--- src/rtl/select_operand_pipe.sv ---
// select_operand_pipe: accepts operand sets, pre-decodes the priority select
//    into a registered one-hot vector and presents everything from flops.
// Latency: 1 cycle from input acceptance to o_valid; throughput 1 set/cycle.
// Backpressure: 2-entry skid (main + skid); o_ready = !skid_valid from a flop,
//    o_valid never depends combinationally on i_ready.
// Ports:
//    i_clk, i_rst          clock, asynchronous active-high reset
//    i_valid/o_ready       upstream handshake carrying i_a, i_b, i_c, i_cond1, i_cond2
//    o_valid/i_ready       downstream handshake carrying o_a, o_b, o_c, o_sel
//    o_sel                 one-hot: bit2 = B path, bit1 = A path, bit0 = C path
//    o_cntB/o_cntA/o_cntC  saturating per-path transfer counts
// Optional feature macro: SELPIPE_STATS_EN (enables the o_cnt* ports and counters).
module select_operand_pipe #(
   parameter int unsigned WIDTH  = 8,
   parameter int unsigned THRESH = 8,
   parameter int unsigned CNT_W  = 16
) (
   input  logic             i_clk,
   input  logic             i_rst,
   input  logic             i_valid,
   output logic             o_ready,
   input  logic [WIDTH-1:0] i_a,
   input  logic [WIDTH-1:0] i_b,
   input  logic [WIDTH-1:0] i_c,
   input  logic             i_cond1,
   input  logic             i_cond2,
   output logic             o_valid,
   input  logic             i_ready,
   output logic [WIDTH-1:0] o_a,
   output logic [WIDTH-1:0] o_b,
   output logic [WIDTH-1:0] o_c,
   output logic [2:0]       o_sel
`ifdef SELPIPE_STATS_EN
   ,
   output logic [CNT_W-1:0] o_cntB,
   output logic [CNT_W-1:0] o_cntA,
   output logic [CNT_W-1:0] o_cntC
`endif
);

   typedef struct packed {
      logic [WIDTH-1:0] a;
      logic [WIDTH-1:0] b;
      logic [WIDTH-1:0] c;
      logic [2:0]       sel;
   } entry_t;

   // One extra bit so THRESH = 2**WIDTH is still representable.
   localparam logic [WIDTH:0] THRESH_EXT = (WIDTH+1)'(THRESH);

   entry_t main_q, main_d;
   entry_t skid_q, skid_d;
   logic   main_valid_q, main_valid_d;
   logic   skid_valid_q, skid_valid_d;
   logic   ready_q, ready_d;

   logic   in_xfer;
   logic   out_xfer;
   logic   sel_b, sel_a, sel_c;
   entry_t in_ent;

   assign in_xfer  = i_valid && ready_q;
   assign out_xfer = main_valid_q && i_ready;

   // Priority decode happens on the way in so the stored select is a flop.
   always_comb begin
      sel_b      = i_cond2 && !i_cond1 && ({1'b0, i_c} < THRESH_EXT);
      sel_a      = !sel_b && i_cond1;
      sel_c      = !sel_b && !sel_a;
      in_ent.a   = i_a;
      in_ent.b   = i_b;
      in_ent.c   = i_c;
      in_ent.sel = {sel_b, sel_a, sel_c};
   end

   always_comb begin
      main_d       = main_q;
      skid_d       = skid_q;
      main_valid_d = main_valid_q;
      skid_valid_d = skid_valid_q;
      if (!main_valid_q) begin
         // Skid is always empty when main is empty.
         if (in_xfer) begin
            main_d       = in_ent;
            main_valid_d = 1'b1;
         end
      end else if (out_xfer) begin
         if (skid_valid_q) begin
            // o_ready was low, so no input can arrive this cycle.
            main_d       = skid_q;
            skid_valid_d = 1'b0;
         end else if (in_xfer) begin
            main_d = in_ent;
         end else begin
            main_valid_d = 1'b0;
         end
      end else if (in_xfer) begin
         skid_d       = in_ent;
         skid_valid_d = 1'b1;
      end
      ready_d = !skid_valid_d;
   end

   always_ff @(posedge i_clk or posedge i_rst) begin
      if (i_rst) begin
         main_q       <= '0;
         skid_q       <= '0;
         main_valid_q <= 1'b0;
         skid_valid_q <= 1'b0;
         ready_q      <= 1'b1;
      end else begin
         main_q       <= main_d;
         skid_q       <= skid_d;
         main_valid_q <= main_valid_d;
         skid_valid_q <= skid_valid_d;
         ready_q      <= ready_d;
      end
   end

   assign o_valid = main_valid_q;
   assign o_ready = ready_q;
   assign o_a     = main_q.a;
   assign o_b     = main_q.b;
   assign o_c     = main_q.c;
   assign o_sel   = main_q.sel;

`ifdef SELPIPE_STATS_EN
   localparam logic [CNT_W-1:0] CNT_MAX = '1;

   logic [CNT_W-1:0] cnt_b_q, cnt_b_d;
   logic [CNT_W-1:0] cnt_a_q, cnt_a_d;
   logic [CNT_W-1:0] cnt_c_q, cnt_c_d;

   // Counters saturate rather than wrap.
   always_comb begin
      cnt_b_d = cnt_b_q;
      cnt_a_d = cnt_a_q;
      cnt_c_d = cnt_c_q;
      if (out_xfer) begin
         if (main_q.sel[2] && (cnt_b_q != CNT_MAX)) cnt_b_d = cnt_b_q + CNT_W'(1);
         if (main_q.sel[1] && (cnt_a_q != CNT_MAX)) cnt_a_d = cnt_a_q + CNT_W'(1);
         if (main_q.sel[0] && (cnt_c_q != CNT_MAX)) cnt_c_d = cnt_c_q + CNT_W'(1);
      end
   end

   always_ff @(posedge i_clk or posedge i_rst) begin
      if (i_rst) begin
         cnt_b_q <= '0;
         cnt_a_q <= '0;
         cnt_c_q <= '0;
      end else begin
         cnt_b_q <= cnt_b_d;
         cnt_a_q <= cnt_a_d;
         cnt_c_q <= cnt_c_d;
      end
   end

   assign o_cntB = cnt_b_q;
   assign o_cntA = cnt_a_q;
   assign o_cntC = cnt_c_q;
`else
   // Counter width only matters when the statistics are built in.
   logic unused_cnt_w;
   assign unused_cnt_w = |CNT_W;
`endif

endmodule

--- config.mk ---
export PLATFORM = asap7
export DESIGN_NAME = select_operand_pipe
export DESIGN_NICKNAME = d
export VERILOG_FILES = /design/src/rtl/select_operand_pipe.sv
export SDC_FILE = /design/constraint.sdc
export NUM_CORES = 1
export LEC_CHECK = 0
export BUFFER_PORTS_ARGS = -buffer_cell BUFx2_ASAP7_75t_R
export CORE_UTILIZATION = 45
export CORNER = BC
export DETAILED_ROUTE_END_ITERATION = 16
export MAX_ROUTING_LAYER = M5
export PLACE_DENSITY_LB_ADDON = 0.2
export SYNTH_ARGS = -nofsm -noshare
export SYNTH_HDL_FRONTEND = slang
export SYNTH_SLANG_ARGS = --single-unit
--- constraint.sdc ---
# times in ps, capacitances in fF
create_clock -name i_clk -period 180 [get_ports i_clk]
set_input_delay 36 -clock i_clk [delete_from_list [all_inputs] [get_ports i_clk]]
set_output_delay 36 -clock i_clk [all_outputs]
set_load 1 [all_outputs]
## After elaboration in Yosys (flattened, before gate mapping)

Index checks and enable logic that the tools add are counted.

- $add $sub $neg: 0
- $mul: 0
- Divide/modulo/power cells: 0
- Magnitude comparators: 1
- Equality and inequality tests: 1
- Shift-type cells: 0
- Multiplexer cells: 11
- Bitwise operators: 1
- Reductions and logical operators: 11

Operators by type and width:

| operator | number |
|---|---|
| two-way mux 27 bit | 4 |
| < comparator 8 x 4 -> 1 bit, second input constant | 1 |
| two-way mux 1 bit | 7 |
| logical AND 1 bit | 6 |
| logical NOT 1 bit | 4 |
| AND reduction 3 bit | 1 |
| != test 2 x 1 -> 1 bit, second input constant | 1 |
| inverter 1 bit | 1 |

- Bits in registers: 57
- Bits in latches: 0
- RAM bits: 0
- ROM bits: 0
- Memories kept: 0

## Logic depth before layout (Yosys ltp)

Gate-level depths: netlist of the first run.

- Depth after elaboration: 11
- Mapped depth: 6
- Mapped depth without buffers: 4

## Worst setup path before layout of the first run

No wires, ideal clock.

- Path kind: register -> register
- Start point: register main_valid_q (netlist: o_valid)
- End point: register main_q, in the netlist o_a[0]
- Library setup time: 14.7 ps
- Arrival: 158.0 ps
- Required time: 165.3 ps
- Slack: 7.3 ps
- Stages on the path, launching flop included: 6
- Path buffers: 2
- Clock period less this slack: 172.7 ps
- Cell sequence: DFFASRHQNx1 -> OR2x2 -> BUFx2 -> NAND2x2 -> BUFx3 -> OA21x2

- Word-level cells in the longest chain between the ends: 2

Ends and longest elaborated chain:

| what | line | text |
|---|---|---|
| start, declared | 53 | `logic main_valid_q, main_valid_d;` |
| start signal, assigned | 114 | `main_valid_q <= main_valid_d;` |
| logical AND 1 bit | 63 | `assign out_xfer = main_valid_q && i_ready;` |
| != test 2 x 1 -> 1 bit (no line) | n/a |  |
| end signal, assigned | 112 | `main_q <= main_d;` |
| end, declared | 51 | `entry_t main_q, main_d;` |

Several ways; a longest one is shown, not always the timed one.
A chain may end at the register's enable or synchronous reset.

## Worst setup path after layout of the first run

- Start point: register main_valid_q (netlist: o_valid)
- End point: register main_q, in the netlist o_sel[1]

Same word-level chain as after synthesis.

==> flow_metrics.env, run 1 <==
export IMPL_ant_nets=0
export IMPL_final_common_cell="BUFx2"
export IMPL_row_count=34
export IMPL_fin_crit_sh_pct=97.2
export IMPL_n_antenna_cell=0
export IMPL_viasPerCell=6.19
export IMPL_drt_drc_violations_left=0
export IMPL_core_area_um2=86.8
export IMPL_final_util_pct=59.2
export IMPL_dp_slack_ps=8.70
export IMPL_max_stage_delay_ps=48
export IMPL_fmax_mhz=5720
export IMPL_setup_viol=0
export IMPL_cp_data_required_time_ps=211
export IMPL_fp_dieH_um=11.5
export IMPL_r2r_cells=6
export IMPL_startpoint_type="register"
export IMPL_gp_congestion=0.536
export IMPL_dpl_hpwl_um=593
export IMPL_crit_fanout=15
export IMPL_timing_reg2reg_setup_slack_ps=5
export IMPL_synth_cell_type_count=25
export IMPL_irDropWorstVdd_v=0.0101
export IMPL_worstMarginPinSlew_ps=72.4
export IMPL_p_leak_nw=22.9
export IMPL_slew_headroom_pct=77.4
export IMPL_drv_cap=0
export IMPL_finalHoldViolCount=0
export IMPL_initial_core_util_pct=47.1
export IMPL_wl_um=829
export IMPL_clk_pin_slew_worst_paths_ps=22
export IMPL_synth_avg_cell_area_um2=0.145
export IMPL_area_delta_synth_final_pct=25.7
export IMPL_setup_tns_ps=0
export IMPL_clock_sinks=57
export IMPL_yosysWarningCount=1
export IMPL_grt_max_degree=27
export IMPL_synthCells=281
export IMPL_rsz0062_at_grt="no"
export IMPL_path_cells="BUFx3, NOR2x2, AO21x2, NAND2x2, BUFx3, AO22x1"
export IMPL_ioPinCount=59
export IMPL_nets=438
export IMPL_die_width_um=11.5
export IMPL_cp_slowest_cell="DFFASRHQNx1"
export IMPL_final_cell_mix="BUFx2, INVx1, DFFASRHQNx1, TIEHIx1, OA21x2"
export IMPL_grt_pass1_vias=2913
export IMPL_drt_iter0_drc=67
export IMPL_crit_start="o_valid"
export IMPL_rr_startpoint="o_valid"
export IMPL_synth_seq_cells=57
export IMPL_drive_gt1_share_pct=41.4
export IMPL_outcome="finished, final reports clean"
export IMPL_synth_seq_area_share_pct=52.9
export IMPL_layout_setup_ws_ps=5.04
export IMPL_place_port_buffers=58
export IMPL_power_density_nw_per_um2=48200
export IMPL_crit_end="o_sel[1]"
export IMPL_netlist_area_um2=40.9
export IMPL_h_tree_depth=3
export IMPL_hold_class="input port to register"
export IMPL_grtUsageTotal_pct=10.4
export IMPL_die_area_um2=133
export IMPL_vias=2975
export IMPL_crit_type="register to register"
export IMPL_wl_per_cell_um=1.72
export IMPL_dr_pass1_iters=4
export IMPL_cpMostUsedCell="BUFx3"
export IMPL_r2r_end="o_sel[1]"
export IMPL_worstHoldPathCells=2
export IMPL_drv_slew=0
export IMPL_numCtsBuffers=9
export IMPL_clockBufferDepth=2
export IMPL_cts_root_buffer="BUFx2"
export IMPL_cts_tree="done"
export IMPL_fin_crit_ps=175
export IMPL_grt_ovfl_total=0
export IMPL_worstSetupEndpointType="register"
export IMPL_arrival_ps=206
export IMPL_grt_pass1_wl_mm=1.38
export IMPL_clk_latency_ps=45
export IMPL_clock_skew_ps=3.45
cell type report:
cell class	instances	area [µm²]
clock inverter	4	0.292
inverter	60	2.65
tie	57	2.49
clock buffer	12	1.20
timing repair buffer	77	6.04
multi-input combinational	146	15.1
tap	68	1.98
sequential	57	21.6
fill	481	35.4
flip-flops by register name, summed over array words and instances (netlist names):
register / flops
o_b: 8
o_c: 8
skid_valid_q: 1
o_sel: 3
o_ready: 1
o_valid: 1
skid_q: 27
o_a: 8
Yosys cell counts:
cell type	n	area share [%]
INVx1	59	6.3
DFFASRHQNx1	57	53
OA21x2	48	12
AO22x1	27	8.7
AO21x1	25	5.4
OR2x2	21	4.5
BUFx2	10	1.8
NAND2x1	6	1.3
BUFx3	5	1.1
NOR2x1	3	0.64
OR3x1	3	0.64
AND2x2	2	0.43
BUFx6f	2	0.71
OA211x2	2	0.57
AND3x1	1	0.21
AND5x1	1	0.29
AO21x2	1	0.25
AO32x1	1	0.29
AOI221x1	1	0.50
AOI22x1	1	0.36
INVx2	1	0.14
NAND2x2	1	0.36
NOR2x2	1	0.36
OAI21x1	1	0.29
TIEHIx1	1	0.11
report_power, final:
group	internal [mW]	switching (mW)	leakage (nW)	total (mW)
registers	0.840	0.0901	6.83	0.930
logic	0.658	0.545	15.0	1.20
clock network	0.159	0.185	1.09	0.344
metrics by stage:
step / instance area (µm²) / std cells / power [mW] / hold WS [ps]
6_report: 51.4 / 481 / 2.48 / 6.99
3_5_place_dp: 49.6 / 462 / 2.14 / 40.3
3_3_place_gp: 49.6 / 462 / 2.13 / 40.3
4_1_cts: 51.3 / 480 / 2.49 / 0.217
5_1_grt: 51.4 / 481 / 2.57 / 3.72
2_1_floorplan: 43.3 / 337 / 1.88 / 32.3
kinds of logic (layout without fill, tap and decap cells):
kind of cell | count (synthesis) | after routing | share of synthesized area [%]
other | 1 | 57 | 0.107
buffers and inverters | 77 | 153 | 10.0
AO/OA/AOI/OAI | 107 | 107 | 28.3
flip-flops | 57 | 57 | 52.9
AND/OR/NAND/NOR | 39 | 39 | 8.71
routing by layer:
| metal | wire (µm) | up-vias | GRT usage [%] |
|---|---|---|---|
| M1 | - | 1113 | - |
| M7 | 0 | - | - |
| M5 | 37 | 0 | 3.37 |
| M6 | 0 | 0 | - |
| M3 | 398 | 177 | 15.4 |
| M2 | 319 | 1638 | 18.2 |
| M4 | 73 | 47 | 2.30 |
worst min path at each step:
stage                         endpoint       from
after floorplan           skid_valid_q    i_ready
after global placement       skid_q[0]  skid_q[0]
after detailed placement     skid_q[0]  skid_q[0]
after CTS                    skid_q[5]      i_rst
after global routing        skid_q[10]     i_c[7]
final                       skid_q[10]     i_c[7]
worst max-delay path, delay by kind of cell (launching register included):
kind | cells | cell delay (ps)
AOI/OAI and AO/OA | 2 | 51
and+or+nand+nor | 2 | 19
buffers and inverters | 2 | 42
DFF | 1 | 48
timing repair:
item,CTS,global route
resized for setup,0,0
hold endpoints to repair,1,5
hold buffers,1,1
setup endpoints to repair,1,0
setup buffers,1,0
(Power assumes the default switching activity.)
==> run 2: changes to the inputs <==
==> constraint.sdc (replaced) <==
# times in ps, capacitances in fF
create_clock -name i_clk -period 180 [get_ports i_clk]
set_input_delay 27 -clock i_clk [delete_from_list [all_inputs] [get_ports i_clk]]
set_output_delay 27 -clock i_clk [all_outputs]
set_load 1 [all_outputs]
==> run 2 against run 1 <==
  * Final cell count rose by 1.7%
  * Die area did not move
  * Largest power group unchanged
  * Utilization rose by 0.92 points
==> flow_metrics.env, run 2 (synthesized netlist as in run 1, its figures left out) <==
export IMPL_wl_m3_um=379
export IMPL_grt_max_degree=29
export IMPL_dp_cells=465
export IMPL_layout_setup_ws_ps=8.44
export IMPL_gp_congestion=0.539
export IMPL_nFillCells=479
export IMPL_dr_pass1_iters=4
export IMPL_clock_sinks=57
export IMPL_finalHoldViolCount=0
export IMPL_drt_drc_violations_left=0
export IMPL_vias=2980
export IMPL_ant_nets=0
export IMPL_crit_type="register to register"
export IMPL_timing_reg2reg_setup_slack_ps=8
export IMPL_core_area_um2=86.8
export IMPL_grt_pass1_wl_mm=1.36
export IMPL_wl_m2_um=326
export IMPL_setup_tns_ps=0
export IMPL_grt_ovfl_total=0
export IMPL_setup_viol=0
export IMPL_irDropWorstVdd_v=0.0105
export IMPL_fin_crit_sh_pct=95.3
export IMPL_drv_slew=0
export IMPL_place_port_buffers=58
export IMPL_cts_tree="done"
export IMPL_rsz0062_at_grt="no"
export IMPL_drive_gt1_share_pct=42.3
export IMPL_dp_slack_ps=14.5
export IMPL_n_antenna_cell=0
export IMPL_fp_dieH_um=11.5
export IMPL_slew_headroom_pct=75.2
export IMPL_clockBufferDepth=2
export IMPL_grtUsageTotal_pct=10.4
export IMPL_initial_core_util_pct=47.1
export IMPL_grt_pass1_vias=2928
export IMPL_wl_um=819
export IMPL_drt_iter0_drc=52
export IMPL_regMostFlops="skid_q"
export IMPL_nets=446
export IMPL_clk_pin_slew_worst_paths_ps=25
export IMPL_h_tree_depth=3
export IMPL_clk_latency_ps=45
export IMPL_fin_crit_ps=172
export IMPL_cts_root_buffer="BUFx2"
export IMPL_dpl_hpwl_um=598
export IMPL_hold_class="input port to register"
export IMPL_outcome="finished, final reports clean"
export IMPL_numCtsBuffers=9
export IMPL_worstSetupEndpointType="register"
export IMPL_largest_register_ffs=27
export IMPL_final_common_cell="BUFx2"
export IMPL_crit_fanout=26
export IMPL_area_delta_synth_final_pct=27.7
export IMPL_clock_skew_ps=3.30
export IMPL_worstMarginPinSlew_ps=79.2
export IMPL_power_density_nw_per_um2=48200
export IMPL_arrival_ps=203
export IMPL_die_width_um=11.5
export IMPL_row_count=34
export IMPL_startpoint_type="register"
export IMPL_p_leak_nw=23.5
export IMPL_die_area_um2=133
export IMPL_ioPinCount=59
export IMPL_final_cell_mix="BUFx2, INVx1, DFFASRHQNx1, TIEHIx1, OA21x2"
export IMPL_wl_m4_um=75
export IMPL_drv_cap=0
export IMPL_cp_data_required_time_ps=211
export IMPL_wl_per_cell_um=1.67
export IMPL_viasPerCell=6.09
export IMPL_final_cell_count_no_fill=489
export IMPL_fmax_mhz=5830
run 2: cell count changes in the layout (fill, tap and decap cells not counted), sizes merged:
| cell | delta |
|---|---|
| BUF | +9 |
| INV | -1 |
run 2: cell type report:
| cell class | count | area, µm² | share of cell area [%] |
|---|---|---|---|
| clock buffers | 13 | 1.37 | 2.63 |
| clock inverters | 3 | 0.248 | 0.475 |
| inverters | 60 | 2.64 | 5.06 |
| multi-input cells | 146 | 15.1 | 29.0 |
| flip-flops and latches | 57 | 21.6 | 41.4 |
| well taps | 68 | 1.98 | 3.80 |
| tie cells | 57 | 2.49 | 4.78 |
| repair buffers | 85 | 6.72 | 12.9 |
run 2: per-layer routing:
layer	GRT usage (%)	share of wire, %
M4	2.78	9.2
M2	18.7	40
M5	3.06	4.5
M3	14.7	46
M6	-	0
M7	-	0
run 2: what timing repair did:
action	4_1_cts	5_1_grt
hold buffers	6	1
setup endpoints to repair	0	1
setup buffers	0	1
resized for setup	0	0
endpoints found under the hold margin	15	1
run 2: path summary, 6_finish.rpt:
| path | start | end | depth (start not counted) |
|---|---|---|---|
| min in group asynchronous | i_rst | skid_q[3] | 3 |
| max in group asynchronous | i_rst | o_ready | 4 |
| setup reg to reg | o_valid | o_sel[2] | 6 |
| setup / recovery | o_valid | o_sel[2] | 6 |
| hold reg to reg | skid_q[0] | skid_q[0] | 1 |
| hold / removal | i_a[1] | skid_q[20] | 3 |
run 2: through the flow:
step	hold WS, ps	total power, mW	area [µm²]	utilization (%)
3_5_place_dp	39.7	2.16	50.0	57.6
4_1_cts	1.87	2.52	52.0	59.9
6_report	3.94	2.52	52.2	60.1
5_1_grt	1.03	2.61	52.2	60.1
3_3_place_gp	39.2	2.15	50.0	57.6
2_1_floorplan	23.3	1.88	43.3	-
run 2: critical path, cell delays in order, from the launching register on:
cell and delay (ps):
DFFASRHQNx1 48, BUFx3 19, NOR2x2 7, BUFx3 28
AND2x2 23, AO32x1 19, AO21x1 13
run 2: where the power goes:
part | switching [mW] | internal, mW | leakage, nW | total (mW)
sequential | 0.0902 | 0.840 | 6.83 | 0.930
combinational | 0.547 | 0.670 | 15.5 | 1.22
clock | 0.186 | 0.182 | 1.22 | 0.369
total | 0.823 | 1.69 | 23.5 | 2.52
